`src/rtl/dcmi_dma_burst.sv`:
```
// DMA engine between the DCMI word packer and the AHB RAM write port.
// A FIFO feeds bursts of BURST_LEN writes into a circular or one-shot address window.
module dcmi_dma_burst #(
  parameter int ADDR_W     = 16,
  parameter int DATA_W     = 32,
  parameter int FIFO_DEPTH = 8,
  parameter int BURST_LEN  = 4
) (
  input  logic                          clk,
  input  logic                          rstn,
  input  logic                          block_en,
  input  logic                          man_mode,
  input  logic                          circ_mode,
  input  logic                          capture_start,
  input  logic                          mcu_rd_dr,
  output logic [DATA_W-1:0]             mcu_rdata,
  input  logic                          dcmi_dw_vld,
  input  logic [DATA_W-1:0]             dcmi_dw_out,
  input  logic [ADDR_W-1:0]             dma_saddr,
  input  logic [ADDR_W-1:0]             dma_len,
  output logic                          ram_wr_req,
  input  logic                          ram_wr_ack,
  output logic [ADDR_W-1:0]             ram_waddr,
  output logic [DATA_W-1:0]             ram_wdata,
  output logic [$clog2(FIFO_DEPTH):0]   fifo_level,
  output logic                          fifo_empty,
  output logic                          dma_busy,
  output logic                          ovfl_irq_pulse,
  output logic                          half_irq_pulse,
  output logic                          tc_irq_pulse
);

  localparam int PW = $clog2(FIFO_DEPTH);
  localparam int LW = PW + 1;
  localparam int BW = $clog2(BURST_LEN + 1);
  localparam logic [LW-1:0] DEPTH_L = LW'(FIFO_DEPTH);
  localparam logic [BW-1:0] BLEN_B  = BW'(BURST_LEN);
  localparam logic [31:0]   BLEN_32 = 32'(BURST_LEN);

  typedef enum logic [1:0] {S_IDLE, S_BURST, S_DONE} state_t;

  logic [DATA_W-1:0] mem_q [FIFO_DEPTH];
  logic [PW-1:0]     wr_ptr_q, rd_ptr_q;
  logic [LW-1:0]     level_q;

  state_t            state_q;
  logic [ADDR_W-1:0] waddr_q, rem_q;
  logic [BW-1:0]     beat_q;
  logic              ovfl_q, half_q, tc_q;

  logic              full, empty, req, ack_ok, pop, push, drop;
  logic [31:0]       level32, rem32, thresh;
  logic [ADDR_W-1:0] win_last, rem_dec, waddr_inc;
  logic              half_hit;
  logic [BW-1:0]     beat_inc;

  assign full     = (level_q == DEPTH_L);
  assign empty    = (level_q == '0);
  assign req      = (state_q == S_BURST) & ~man_mode & ~empty;
  assign ack_ok   = req & ram_wr_ack;
  assign pop      = man_mode ? (mcu_rd_dr & ~empty) : ack_ok;
  assign push     = dcmi_dw_vld & (~full | pop);
  assign drop     = dcmi_dw_vld & full & ~pop;

  assign level32  = 32'(level_q);
  assign rem32    = 32'(rem_q);
  assign thresh   = (rem32 < BLEN_32) ? rem32 : BLEN_32;

  // Window arithmetic wraps modulo 2^ADDR_W on purpose.
  assign win_last  = dma_saddr + dma_len - ADDR_W'(1);
  assign waddr_inc = (waddr_q == win_last) ? dma_saddr : waddr_q + ADDR_W'(1);
  assign rem_dec   = rem_q - ADDR_W'(1);
  assign half_hit  = (dma_len >= ADDR_W'(2)) && ((dma_len - rem_dec) == (dma_len >> 1));
  assign beat_inc  = beat_q + BW'(1);

  // Head is gated so an empty FIFO presents zero rather than stale memory.
  assign mcu_rdata      = empty ? '0 : mem_q[rd_ptr_q];
  assign ram_wdata      = mcu_rdata;
  assign ram_wr_req     = req;
  assign ram_waddr      = waddr_q;
  assign fifo_level     = level_q;
  assign fifo_empty     = empty;
  assign dma_busy       = (state_q == S_BURST);
  assign ovfl_irq_pulse = ovfl_q;
  assign half_irq_pulse = half_q;
  assign tc_irq_pulse   = tc_q;

  always_ff @(posedge clk) begin
    if (push && block_en) mem_q[wr_ptr_q] <= dcmi_dw_out;
  end

  always_ff @(posedge clk or negedge rstn) begin
    if (!rstn) begin
      wr_ptr_q <= '0;
      rd_ptr_q <= '0;
      level_q  <= '0;
    end else if (!block_en) begin
      wr_ptr_q <= '0;
      rd_ptr_q <= '0;
      level_q  <= '0;
    end else begin
      if (push) wr_ptr_q <= wr_ptr_q + PW'(1);
      if (pop)  rd_ptr_q <= rd_ptr_q + PW'(1);
      if (push && !pop)      level_q <= level_q + LW'(1);
      else if (pop && !push) level_q <= level_q - LW'(1);
    end
  end

  always_ff @(posedge clk or negedge rstn) begin
    if (!rstn) begin
      state_q <= S_DONE;
      waddr_q <= '0;
      rem_q   <= '0;
      beat_q  <= '0;
      ovfl_q  <= 1'b0;
      half_q  <= 1'b0;
      tc_q    <= 1'b0;
    end else if (!block_en) begin
      state_q <= S_DONE;
      waddr_q <= '0;
      rem_q   <= '0;
      beat_q  <= '0;
      ovfl_q  <= 1'b0;
      half_q  <= 1'b0;
      tc_q    <= 1'b0;
    end else begin
      ovfl_q <= drop;
      half_q <= 1'b0;
      tc_q   <= 1'b0;
      if (capture_start) begin
        waddr_q <= dma_saddr;
        rem_q   <= dma_len;
        beat_q  <= '0;
        state_q <= (dma_len == '0) ? S_DONE : S_IDLE;
      end else begin
        case (state_q)
          S_IDLE: begin
            if (!man_mode && level32 >= thresh) state_q <= S_BURST;
          end
          S_BURST: begin
            if (man_mode) begin
              state_q <= S_IDLE;
              beat_q  <= '0;
            end else if (ack_ok) begin
              half_q <= half_hit;
              if (rem_q == ADDR_W'(1)) begin
                tc_q   <= 1'b1;
                beat_q <= '0;
                if (circ_mode) begin
                  rem_q   <= dma_len;
                  waddr_q <= dma_saddr;
                  state_q <= S_IDLE;
                end else begin
                  rem_q   <= '0;
                  waddr_q <= waddr_inc;
                  state_q <= S_DONE;
                end
              end else begin
                rem_q   <= rem_dec;
                waddr_q <= waddr_inc;
                if (beat_inc == BLEN_B) begin
                  beat_q  <= '0;
                  state_q <= S_IDLE;
                end else begin
                  beat_q <= beat_inc;
                end
              end
            end
          end
          default: state_q <= S_DONE;
        endcase
      end
    end
  end

endmodule

```
`config.mk`:
```
export PLATFORM = asap7
export DESIGN_NAME = dcmi_dma_burst
export DESIGN_NICKNAME = d
export VERILOG_FILES = /design/src/rtl/dcmi_dma_burst.sv
export SDC_FILE = /design/constraint.sdc
export NUM_CORES = 1
export LEC_CHECK = 0
export ABC_AREA = 0
export BUFFER_PORTS_ARGS = -buffer_cell BUFx2_ASAP7_75t_R
export CAP_MARGIN = 30
export CELL_PAD_IN_SITES_DETAIL_PLACEMENT = 0
export CELL_PAD_IN_SITES_GLOBAL_PLACEMENT = 1
export CORE_MARGIN = 1
export CORE_UTILIZATION = 40
export CORNER = TC
export CTS_CLUSTER_DIAMETER = 40
export DETAILED_ROUTE_END_ITERATION = 16
export PLACE_DENSITY = 0.79
export SYNTH_ARGS = -nofsm -noshare
export SYNTH_HDL_FRONTEND = slang
export SYNTH_SLANG_ARGS = --single-unit
```
`constraint.sdc`:
```
# times in ps, capacitances in fF
create_clock -name clk -period 1065 [get_ports clk]
set_clock_uncertainty 15 [all_clocks]
set_input_delay 106.5 -clock clk [delete_from_list [all_inputs] [get_ports clk]]
set_output_delay 106.5 -clock clk [all_outputs]
set_load 1 [all_outputs]
```
==> results.md, run 1 <==
Final layout:
- The synthesis-to-finish area growth is 7.49%.
- The post-route standard cell area excluding fillers is between 200 and 300 µm².
- At the end of the flow the core is filled with cells to between 40% and 50%.
- Leaving out fill and tap cells, the most frequent cells in the layout are AO21x1 (265), DFFHQNx1 (256), NOR2x1 (245).
- The antenna diode instance count is 0.
- After filler insertion, the fill cell instance count of the layout stands at between 3000 and 4000.
- In the final layout, the share of cells above drive strength 1 is 29.0%.
- The leading cell type in the layout, fill and taps excluded is AO21x1.
- At the end of the flow, the number of nets in the layout was between 2000 and 2500.

Die:
- The core footprint is roughly 650 µm².
- The floorplan step set the die width to between 20 and 30 µm.
- The die height is 27.5 µm.
- The initial standard-cell utilization of the core is about 40%.
- In this run the core area contains between 90 and 100 standard-cell rows.
- The count of pins on the block boundary is around 160.
- The die outline area is between 700 and 800 µm².

CTS:
- Once the clock tree was built, the setup fixing pass inserted 0 buffers.
- TritonCTS created 19 clock buffers.
- The post-CTS clock slew at the launch and capture registers of the worst setup and hold paths is 17 ps.
- The later pin in the worst-skew pair is clocked with a latency of 91 ps.
- The number of clock sinks seen by CTS is a little over 300.
- In this run, post-CTS hold repair placed 0 buffers.
- TritonCTS built the clock tree.
- The level count of the clock H-tree is 1.
- The clock passes through at most 3 buffers.
- The clock tree root buffer cell is BUFx8.
- The post-cts resize count is 0.

Synth:
- For this run, the number of Yosys warnings is 1.
- The post-synthesis instance area is 260 µm².
- The total of flip-flops plus latches after synthesis is about 310.
- The dominant synthesized flop cell is DFFHQNx1.
- Of the total synthesized cell area, the portion taken by full adders, half adders and majority gates is less than 1%.
- The compound-gate portion of the synthesized area is roughly 22%.
- In this run, distinct cell masters in the synthesized netlist total 41.
- By area, the combinational part of the netlist is dominated by simple AND/OR/NAND/NOR gates.
- Of the total synthesized cell area, the portion taken by XOR and XNOR cells is around 7.6%.
- The share of synthesized registers carrying an async set or reset is between 10% and 20%.
- The average footprint of a synthesized cell is between 0.1 and 0.15 µm².
- The gate count after technology mapping is between 2000 and 2500.
- The post-synthesis sequential area ratio is 35.9%.
- The share of synthesized cell area in and, or, nand and nor gates is 25.2%.

Power:
- Across the VDD grid, the largest voltage drop is about 1.6 mV.
- The static leakage is 234 nW.
- The power per unit of standard cell area is between 4000 and 5000 nW/µm².

Setup path:
- The required time of the worst setup path is between 900 and 1000 ps.
- Data on the critical path arrives at its endpoint at about 540 ps.
- The worst setup path is captured at an output pin.
- The kind of critical path is reg -> out.
- STA classifies the critical path startpoint as a flip-flop.
- The maximum fanout along the worst path is approximately 160.
- Traced cell by cell, the critical path runs through BUFx10 -> NAND2x1 -> OA211x2 -> OR3x1 -> AND3x1 -> BUFx2.
- The master of the slowest instance on the critical path is DFFASRHQNx1.
- For this run, the slowest stage of the critical path takes about 150 ps.

Timing:
- The least setup slack across all paths after layout is between 300 and 400 ps.
- Setup repair after global routing left no endpoint under its margin.
- The total count of hold-check failures in the final report was 0.
- The worst slew margin relative to its limit is a little over a fifth.
- The count of final max-slew check failures is 0.
- Setup violations remaining at the end of the flow were counted as 0.
- The period utilization is between 60% and 70%.
- The worst path needs 666 ps of the cycle, external delays included.
- For the pin with the worst max-slew slack, the measured transition is 252 ps.
- The highest clock rate is 1500 MHz.
- The post-route setup TNS is 0 ps.

Drt:
- The aggregate routed wire length is 5.66 mm.
- The per-cell via count in the routed design is between 7 and 8.
- The initial detailed-routing violation count is just over 500.
- The remaining design rule violation count is 0.
- Dividing the detail-routed wire length by the instance count gives ~2.3 µm.
- The final antenna-violating net count is 0.
- The pre-antenna-repair detailed-routing pass consisted of 4 iterations.
- The count of vias placed by the detailed router is approximately 18000.

Global route:
- The number of global-route vias before repair is between 15000 and 20000.
- The pin count of the biggest net entering global routing is ~160.
- The total routing resource utilization after global routing is 8.69%.
- The global-route wire length before repair is 8.66 mm.
- Summed over all layers, the global routing overflow is 0.

Placement:
- The count of buffers from port buffering is 162.
- The sum of net half-perimeters after detailed placement is ~3.7 mm.
- The pre-CTS setup slack is approximately 430 ps.
- Once placement finished, the instance area stood at 272 µm².
- The congestion estimate from routability-driven global placement came to 0.575.

Run status:
- The run finished with clean final reports.

Run:
- Max-cap violations in this run came to 0.

Min path:
- The path category of the worst min-delay check is in -> reg.
through the flow:
step,instances,power (W),hold slack (ps)
after floorplan,2168,0.000952,45.0
after global placement,2405,0.00101,47.5
after detailed placement,2411,0.00102,48.1
after CTS,2442,0.00129,20.4
after global routing,2443,0.00132,23.5
final,2443,0.00128,27.3
kinds of logic (layout without fill, tap and decap cells):
group	count (synthesis)	count (layout)
other	1	50
buffers and inverters	392	431
AOI/OAI and AO/OA	549	549
DFF	306	306
and+or+nand+nor	736	736
adders and majority gates	13	13
xor gates and xnor gates	122	122
power breakdown:
group          switching [W]  internal, W  total, W
clock network       0.000122     0.000147  0.000269
registers          0.0000680     0.000469  0.000537
logic               0.000202     0.000273  0.000475
critical path, delay by kind of cell (launching register included):
family                 cells  cell delay [ps]
AND/OR/NAND/NOR            3               96
buffers and inverters      2              105
flip-flops                 1              145
AO/OA/AOI/OAI              1               34
worst paths after layout:
kind / endpoint / start / slack, ps / depth (start not counted)
min: ovfl_irq_pulse$_DFF_PN0_ / dcmi_dw_vld / 27 / 2
max reg2reg: half_irq_pulse$_DFF_PN0_ / rem_q[0]$_DFFE_PN0P_ / 465 / 15
min in group asynchronous: ram_waddr[15]$_DFFE_PN0P_ / rstn / 36 / 2
max: ram_wdata[5] / rd_ptr_q[0]$_DFFE_PN0P_ / 399 / 6
min reg2reg: beat_q[2]$_DFFE_PN0P_ / beat_q[2]$_DFFE_PN0P_ / 48 / 1
max in group asynchronous: state_q[1]$_DFFE_PN1P_ / rstn / 912 / 2
layout make-up:
type | instances | area, µm² | share of cell area, %
flip-flops and latches | 306 | 93.6 | 33.4
inverters | 214 | 9.37 | 3.35
well taps | 236 | 6.88 | 2.46
repair buffers | 186 | 15.9 | 5.68
multi-input cells | 1420 | 144 | 51.5
clock inverters | 3 | 0.525 | 0.187
tie cells | 50 | 2.19 | 0.781
clock buffers | 28 | 7.39 | 2.64
state kept, by name, summed over array words and instances, names as in the netlist:
signal	count
mem_q	256
ram_waddr	16
rem_q	16
fifo_level	4
beat_q	3
rd_ptr_q	3
wr_ptr_q	3
state_q	2
half_irq_pulse	1
ovfl_irq_pulse	1
tc_irq_pulse	1
cell usage after synthesis, types with 50 or more instances:
cell / n / area [µm²]
AO21x1: 265 / 23.2
DFFHQNx1: 256 / 74.6
NOR2x1: 245 / 21.4
INVx1: 214 / 9.36
NAND2x1: 188 / 16.4
BUFx2: 171 / 12.5
OA211x2: 142 / 16.6
XNOR2x2: 97 / 15.6
OR3x1: 87 / 7.61
AND3x1: 82 / 7.17
OA21x2: 63 / 6.43
DFFASRHQNx1: 50 / 19.0
layer usage:
layer  wire (µm)  vias up  part of all wire (%)  track usage [%]
M1             -     7158                     -                -
M2          2250    10100                    40             20.4
M3          2790      879                    49             18.3
M4           449      145                   7.9             1.73
M5           163        0                   2.9             1.60
M6             0        0                     0                0
M7             0        -                     0                0
Power figures use the tool's default switching activity.
==> inputs of run 2 (changes only) <==
==> constraint.sdc (replaced) <==
# times in ps, capacitances in fF
create_clock -name clk -period 620 [get_ports clk]
set_clock_uncertainty 15 [all_clocks]
set_input_delay 62 -clock clk [delete_from_list [all_inputs] [get_ports clk]]
set_output_delay 62 -clock clk [all_outputs]
set_load 1 [all_outputs]
==> results.md, run 2 (synthesis results as in run 1) <==
Run status:
- Status: finished clean (unchanged).

Setup path:
- The capturing element type of the critical path is a flip-flop (was output pin).
- The maximum fanout along the worst path is 10 (was 157).
- The critical path arrival is 634 ps (was 545 ps).
- The kind of critical path is reg -> reg (was reg -> out).
- The startpoint type of the worst setup path is a flip-flop (unchanged).
- The required time of the worst setup path is 677 ps (was 944 ps).

CTS:
- The clock latency reported for the late side of the worst-skew pair came to 92 ps (was 91 ps).
- The clock tree from TritonCTS was built (unchanged).
- The number of buffers between clock root and the deepest sink is 3 (unchanged).
- The clock tree root buffer cell is BUFx8 (unchanged).
- The number of clock sinks seen by CTS came to 306 (unchanged).
- The post-CTS clock slew at the launch and capture registers of the worst setup and hold paths came to 17 ps (about the same).
- The level count of the clock H-tree is 1 (unchanged).
- The number of buffers added for setup after CTS is 0 (unchanged).
- The number of buffers added by the clock tree synthesis step is 19 (unchanged).

Drt:
- The aggregate routed wire length was 5.70 mm (was 5.66 mm).
- The mean routed wirelength per cell is 2.26 µm (was 2.32 µm).
- The initial detailed-routing violation count is 449 (was 506).
- The count of vias placed by the detailed router came to 18600 (was 18300).
- The total iterations of the first detailed-routing run was 4 (unchanged).
- The remaining design rule violation count came to 0 (unchanged).
- The amount of wire on M4 after detailed routing came to 464 µm (was 449 µm).
- The final antenna-violating net count came to 0 (unchanged).
- The amount of wire on M3 after detailed routing came to 2.84 mm (was 2.79 mm).
- The M2 routed wirelength after detailed routing is 2.25 mm (about the same).
- The per-cell via count in the routed design was 7.39 (was 7.49).

Run:
- The number of max-capacitance violations reported is 0 (unchanged).

Final layout:
- The final-stage net count is 2344 (was 2273).
- The synthesis-to-finish area growth is 9.05% (was 7.49%).
- The post-route standard cell area excluding fillers is 284 µm² (was 280 µm²).
- The ratio of cells with drive above 1 in the final layout is 31.3% (was 29.0%).
- Most used cells in the layout excluding fill and tap cells: AO21x1 (265), DFFHQNx1 (256), NOR2x1 (245) (unchanged).
- The leading cell type in the layout, fill and taps excluded is AO21x1 (unchanged).
- The antenna diode instance count is 0 (unchanged).
- The flip-flop count of the largest register, all copies and words added is 256 (unchanged).
- The number of filler instances in the final layout is 3179 (was 3162).
- The register name with the most flops is mem_q (unchanged).

Power:
- The static leakage came to 235 nW (was 234 nW).
- The power per unit of standard cell area is 7770 nW/µm² (was 4570 nW/µm²).
- The maximum vdd drop was 2.41 mV (was 1.60 mV).

Global route:
- The total routing resource utilization after global routing is 8.78% (was 8.69%).
- The number of global-route vias before repair is 17100 (was 16500).
- The residual overflow from global routing is 0 (unchanged).
- The global-route wire length before repair was 8.80 mm (was 8.66 mm).
- The pin count of the biggest net entering global routing is 69 (was 158).

Timing:
- The post-layout minimum cycle time is 578 ps.
- The worst slew margin relative to its limit was 25.3% (was 21.4%).
- The count of final max-slew check failures is 0 (unchanged).
- Derived from the worst setup path, the maximum achievable clock frequency is about 1700 MHz.
- The post-route setup TNS is 0 ps (unchanged).
- The slew of the pin with the lowest slew margin came to 239 ps (was 252 ps).
- The final-layout worst hold slack is 6.01 ps (was 27.3 ps).
- The least setup slack across all paths after layout is 42.1 ps (was 399 ps).
- The worst path uses around 93% of the clock period.
- The count of endpoints failing setup in the final report is 0 (unchanged).
- The total count of hold-check failures in the final report is 0 (unchanged).
- RSZ-0062 raised after global routing: no (unchanged).

Die:
- The horizontal die dimension is 27.5 µm (unchanged).
- The count of pins on the block boundary is 163 (unchanged).
- The die height came to 27.5 µm (unchanged).
- The initial standard-cell utilization of the core is 40.3% (unchanged).
- The core footprint is 647 µm² (unchanged).
- The die outline area is 757 µm² (unchanged).
- The placement row count is 94 (unchanged).

Min path:
- The path category of the worst min-delay check is in -> reg (unchanged).

Placement:
- The pre-CTS setup slack is 36.7 ps (was 429 ps).
- The sum of net half-perimeters after detailed placement is 3.68 mm (was 3.66 mm).
- The area after detailed placement came to 272 µm² (about the same).
- The count of buffers from port buffering is 162 (unchanged).
- The routability-driven placement congestion ratio is 0.569 (was 0.575).
==> run 2: repair_timing <==
item                      4_1_cts  5_1_grt
gates resized for setup         0        0
hold buffers                   60        0
hold endpoints to repair      285        0
==> run 2: power breakdown <==
part           internal [W]  total (W)  switching, W
registers          0.000805   0.000921      0.000115
logic              0.000472   0.000823      0.000350
clock network      0.000243   0.000462      0.000220
==> run 2: final timing paths <==
check	startpoint	end	slack, ps	depth (start not counted)
setup / recovery	rem_q[0]$_DFFE_PN0P_	half_irq_pulse$_DFF_PN0_	42	14
hold / removal	dcmi_dw_out[15]	mem_q[3][15]$_DFFE_PP_	6	3
setup reg to reg	rem_q[0]$_DFFE_PN0P_	half_irq_pulse$_DFF_PN0_	42	14
hold reg to reg	beat_q[2]$_DFFE_PN0P_	beat_q[2]$_DFFE_PN0P_	47	1
max in group asynchronous	rstn	wr_ptr_q[0]$_DFFE_PN0P_	517	5
min in group asynchronous	rstn	state_q[1]$_DFFE_PN1P_	19	5
==> run 2: worst max-delay path: stages (launching register included) <==
cell and delay, ps:
DFFASRHQNx1 90, XNOR2x2 53, FAx1 48, AND3x1 33, OR5x1 22, AND4x1 36, AO21x1 24, MAJx2 29
OA21x2 25, AO211x2 26, AND5x1 42, OR3x1 23, XNOR2x2 24, AND5x1 41, OA211x2 26
==> run 2: layout make-up <==
class                      instances  area (µm²)  share of cell area [%]
tap                              236        6.88                    2.42
clock buffer                      25        6.90                    2.43
tie                               50        2.19                   0.770
clock inverter                     9        1.25                   0.441
timing repair buffer             257        19.7                    6.94
inverter                         214        9.37                    3.30
sequential                       306        93.6                    33.0
multi-input combinational       1420         144                    50.7
==> run 2: per-layer routing <==
layer	GRT usage [%]	up-vias	share of wire (%)
M1	-	7304	-
M2	20.8	10200	39
M3	18.8	944	50
M4	1.51	138	8.1
M5	1.37	2	2.4
M6	0	0	0
M7	0	-	0
==> run 2: per-stage QoR <==
step                util (%)  total power (W)  cells
floorplan                  -          0.00164   2168
global placement        42.0          0.00175   2423
detailed placement      42.0          0.00175   2423
CTS                     43.9          0.00222   2517
global route            43.9          0.00228   2517
finish                  43.9          0.00221   2517
==> inputs of run 3 (changes only) <==
==> constraint.sdc (replaced) <==
# times in ps, capacitances in fF
create_clock -name clk -period 620 [get_ports clk]
set_clock_uncertainty 15 [all_clocks]
set_input_delay 124 -clock clk [delete_from_list [all_inputs] [get_ports clk]]
set_output_delay 124 -clock clk [all_outputs]
set_load 1 [all_outputs]
==> results.md, run 3 (synthesis results as in run 1) <==
CTS:
- The number of buffers between clock root and the deepest sink is 3 (unchanged).
- The quantity of hold-fixing buffers added after cts was 0 (was 60).
- The level count of the clock H-tree is 1 (unchanged).
- The clock tree from TritonCTS is built (unchanged).
- The clock latency reported for the late side of the worst-skew pair is 91 ps (was 92 ps).
- The clock tree root buffer cell is BUFx8 (unchanged).
- The post-cts resize count is 0 (unchanged).
- The post-CTS clock slew at the launch and capture registers of the worst setup and hold paths was 17 ps (about the same).
- The number of buffers added for setup after CTS came to 0 (unchanged).
- The number of clock sinks seen by CTS is 306 (unchanged).
- The number of buffers added by the clock tree synthesis step came to 19 (unchanged).

Power:
- The switching power share of the total is 30.7% (was 31.1%).
- The static leakage is 233 nW (was 235 nW).
- The combinational power share is 37.3% (about the same).
- The portion of total power attributed to the clock network is 20.9% (was 21.0%).
- The power per unit of standard cell area is 7810 nW/µm² (was 7770 nW/µm²).
- The sequential group share of total power is 41.8% (was 41.7%).
- The cell-internal power is 0.00152 W (about the same).
- The maximum vdd drop is 2.79 mV (was 2.41 mV).
- The switching power is 0.000676 W (was 0.000686 W).

Drt:
- The mean routed wirelength per cell is 2.25 µm (was 2.26 µm).
- The remaining design rule violation count is 0 (unchanged).
- The total iterations of the first detailed-routing run is 4 (unchanged).
- The final antenna-violating net count is 0 (unchanged).
- The initial detailed-routing violation count was 405 (was 449).
- The per-cell via count in the routed design is 7.45 (was 7.39).
- The count of vias placed by the detailed router came to 18400 (was 18600).
- The aggregate routed wire length is 5.57 mm (was 5.70 mm).

Setup path:
- The delay of the slowest cell on the worst path is 90 ps (about the same).
- The master of the slowest instance on the critical path is DFFASRHQNx1 (unchanged).
- The buffers plus inverters on the worst setup path is 0 (unchanged).
- The maximum fanout along the worst path is 10 (unchanged).
- The critical path capture point is half_irq_pulse$_DFF_PN0_ (unchanged).
- The capture instance of the worst register-to-register path is half_irq_pulse$_DFF_PN0_ (unchanged).
- The total stage count of the critical path is 14 (unchanged).
- The family with the most delay on the worst path is simple AND/OR/NAND/NOR gates (unchanged).
- The beginning of the critical path is rem_q[0]$_DFFE_PN0P_ (unchanged).
- The kind of critical path is reg -> reg (unchanged).
- The launch instance of the worst register-to-register path is rem_q[0]$_DFFE_PN0P_ (unchanged).
- The critical path arrival is 631 ps (was 634 ps).
- The capturing element type of the critical path is a flip-flop (unchanged).
- The startpoint type of the worst setup path is a flip-flop (unchanged).
- Cell breakdown of the critical path: XNOR2x2 -> FAx1 -> AND3x1 -> OR5x1 -> AND4x1 -> AO21x1 -> MAJx2 -> OA21x2 -> AO211x2 -> AND5x1 -> OR3x1 -> XNOR2x2 -> AND5x1 -> OA211x2 (unchanged).
- The depth of the most critical reg-to-reg path is 14 (unchanged).
- The register-to-register path setup slack came to 46 ps (was 42 ps).
- The required time of the worst setup path is 677 ps (about the same).

Global route:
- The residual overflow from global routing is 0 (unchanged).
- The total routing resource utilization after global routing is 8.59% (was 8.78%).
- The pin count of the biggest net entering global routing is 145 (was 69).
- The global-route wire length before repair is 8.62 mm (was 8.80 mm).
- The number of global-route vias before repair was 16800 (was 17100).

Die:
- The die height came to 27.5 µm (unchanged).
- The horizontal die dimension was 27.5 µm (unchanged).
- The count of pins on the block boundary came to 163 (unchanged).
- The core footprint is 647 µm² (unchanged).
- The placement row count is 94 (unchanged).
- The die outline area is 757 µm² (unchanged).
- The initial standard-cell utilization of the core came to 40.3% (unchanged).

Timing:
- The post-route setup TNS is 0 ps (unchanged).
- The slew of the pin with the lowest slew margin was 208 ps (was 239 ps).
- The total count of hold-check failures in the final report came to 0 (unchanged).
- The highest clock rate is 1740 MHz (was 1730 MHz).
- The period utilization came to 92.6% (was 93.2%).
- RSZ-0062 raised after global routing: no (unchanged).
- The count of final max-slew check failures is 0 (unchanged).
- The count of endpoints failing setup in the final report is 0 (unchanged).
- The post-layout minimum cycle time came to 574 ps (was 578 ps).
- The worst slew margin relative to its limit is 34.9% (was 25.3%).

Final layout:
- The antenna diode instance count is 0 (unchanged).
- The ratio of cells with drive above 1 in the final layout was 30.0% (was 31.3%).
- The flip-flop count of the largest register, all copies and words added is 256 (unchanged).
- The number of filler instances in the final layout is 3155 (was 3179).
- The synthesis-to-finish area growth came to 8.16% (was 9.05%).
- The final-stage net count is 2302 (was 2344).
- The register name with the most flops is mem_q (unchanged).
- Most used cells in the layout excluding fill and tap cells: AO21x1 (265), DFFHQNx1 (256), NOR2x1 (245) (unchanged).
- The final cell count without fillers came to 2474 (was 2517).
- The leading cell type in the layout, fill and taps excluded is AO21x1 (unchanged).

Run:
- The number of max-capacitance violations reported came to 0 (unchanged).

Placement:
- The cell count after placement is 2441 (was 2423).
- The count of buffers from port buffering was 162 (unchanged).
- The routability-driven placement congestion ratio is 0.574 (was 0.569).
- The sum of net half-perimeters after detailed placement is 3.62 mm (was 3.68 mm).

Min path:
- The path category of the worst min-delay check is in -> async (was in -> reg).

Run status:
- Status: finished clean (unchanged).
==> run 3: changes by cell type in the layout (fill, tap and decap cells not counted), sizes merged <==
| cell | previous run | this run |
|---|---|---|
| INV | 221 | 215 |
| BUF | 282 | 245 |
==> run 3: final cells by class <==
class / instances / area, µm² / share of cell area (%)
multi-input cells: 1420 / 144 / 51.2
flip-flops and latches: 306 / 93.6 / 33.2
repair buffers: 215 / 17.4 / 6.19
inverters: 214 / 9.37 / 3.33
clock buffers: 30 / 7.32 / 2.60
well taps: 236 / 6.88 / 2.44
tie cells: 50 / 2.19 / 0.776
clock inverters: 3 / 0.787 / 0.279
==> run 3: layer usage <==
metal | up-vias | track usage (%) | routed length (µm)
M5 | 2 | 1.63 | 167
M2 | 10200 | 20.1 | 2190
M3 | 909 | 17.8 | 2710
M4 | 148 | 2.12 | 501
M6 | 0 | 0 | 0
M1 | 7217 | - | -
M7 | - | 0 | 0
==> run 3: worst min-delay path by stage <==
| stage | to | depth (start not counted) |
|---|---|---|
| global placement | beat_q[2]$_DFFE_PN0P_ | 1 |
| global route | half_irq_pulse$_DFF_PN0_ | 1 |
| detailed placement | beat_q[2]$_DFFE_PN0P_ | 1 |
| floorplan | beat_q[2]$_DFFE_PN0P_ | 1 |
| finish | half_irq_pulse$_DFF_PN0_ | 1 |
| CTS | half_irq_pulse$_DFF_PN0_ | 1 |
==> run 3: power groups by stage <==
stage | clock (W) | sequential, W | combinational [W]
after floorplan | 0 | 0.000927 | 0.000709
after global placement | 0 | 0.000935 | 0.000812
after detailed placement | 0 | 0.000937 | 0.000819
after CTS | 0.000468 | 0.000920 | 0.000823
after global routing | 0.000485 | 0.000927 | 0.000864
final | 0.000461 | 0.000918 | 0.000820
==> run 3: stage by stage <==
stage | utilization [%] | total power [W] | hold WS [ps] | setup slack (ps) | instance area (µm²)
after floorplan | - | 0.00164 | 45.0 | 2.60 | 263
after global placement | 42.3 | 0.00175 | 47.6 | -5.68 | 274
after detailed placement | 42.3 | 0.00176 | 48.3 | -12.6 | 274
after CTS | 43.5 | 0.00221 | 34.5 | 46.5 | 282
after global routing | 43.5 | 0.00228 | 34.5 | 34.5 | 282
final | 43.5 | 0.00220 | 38.0 | 46.1 | 282
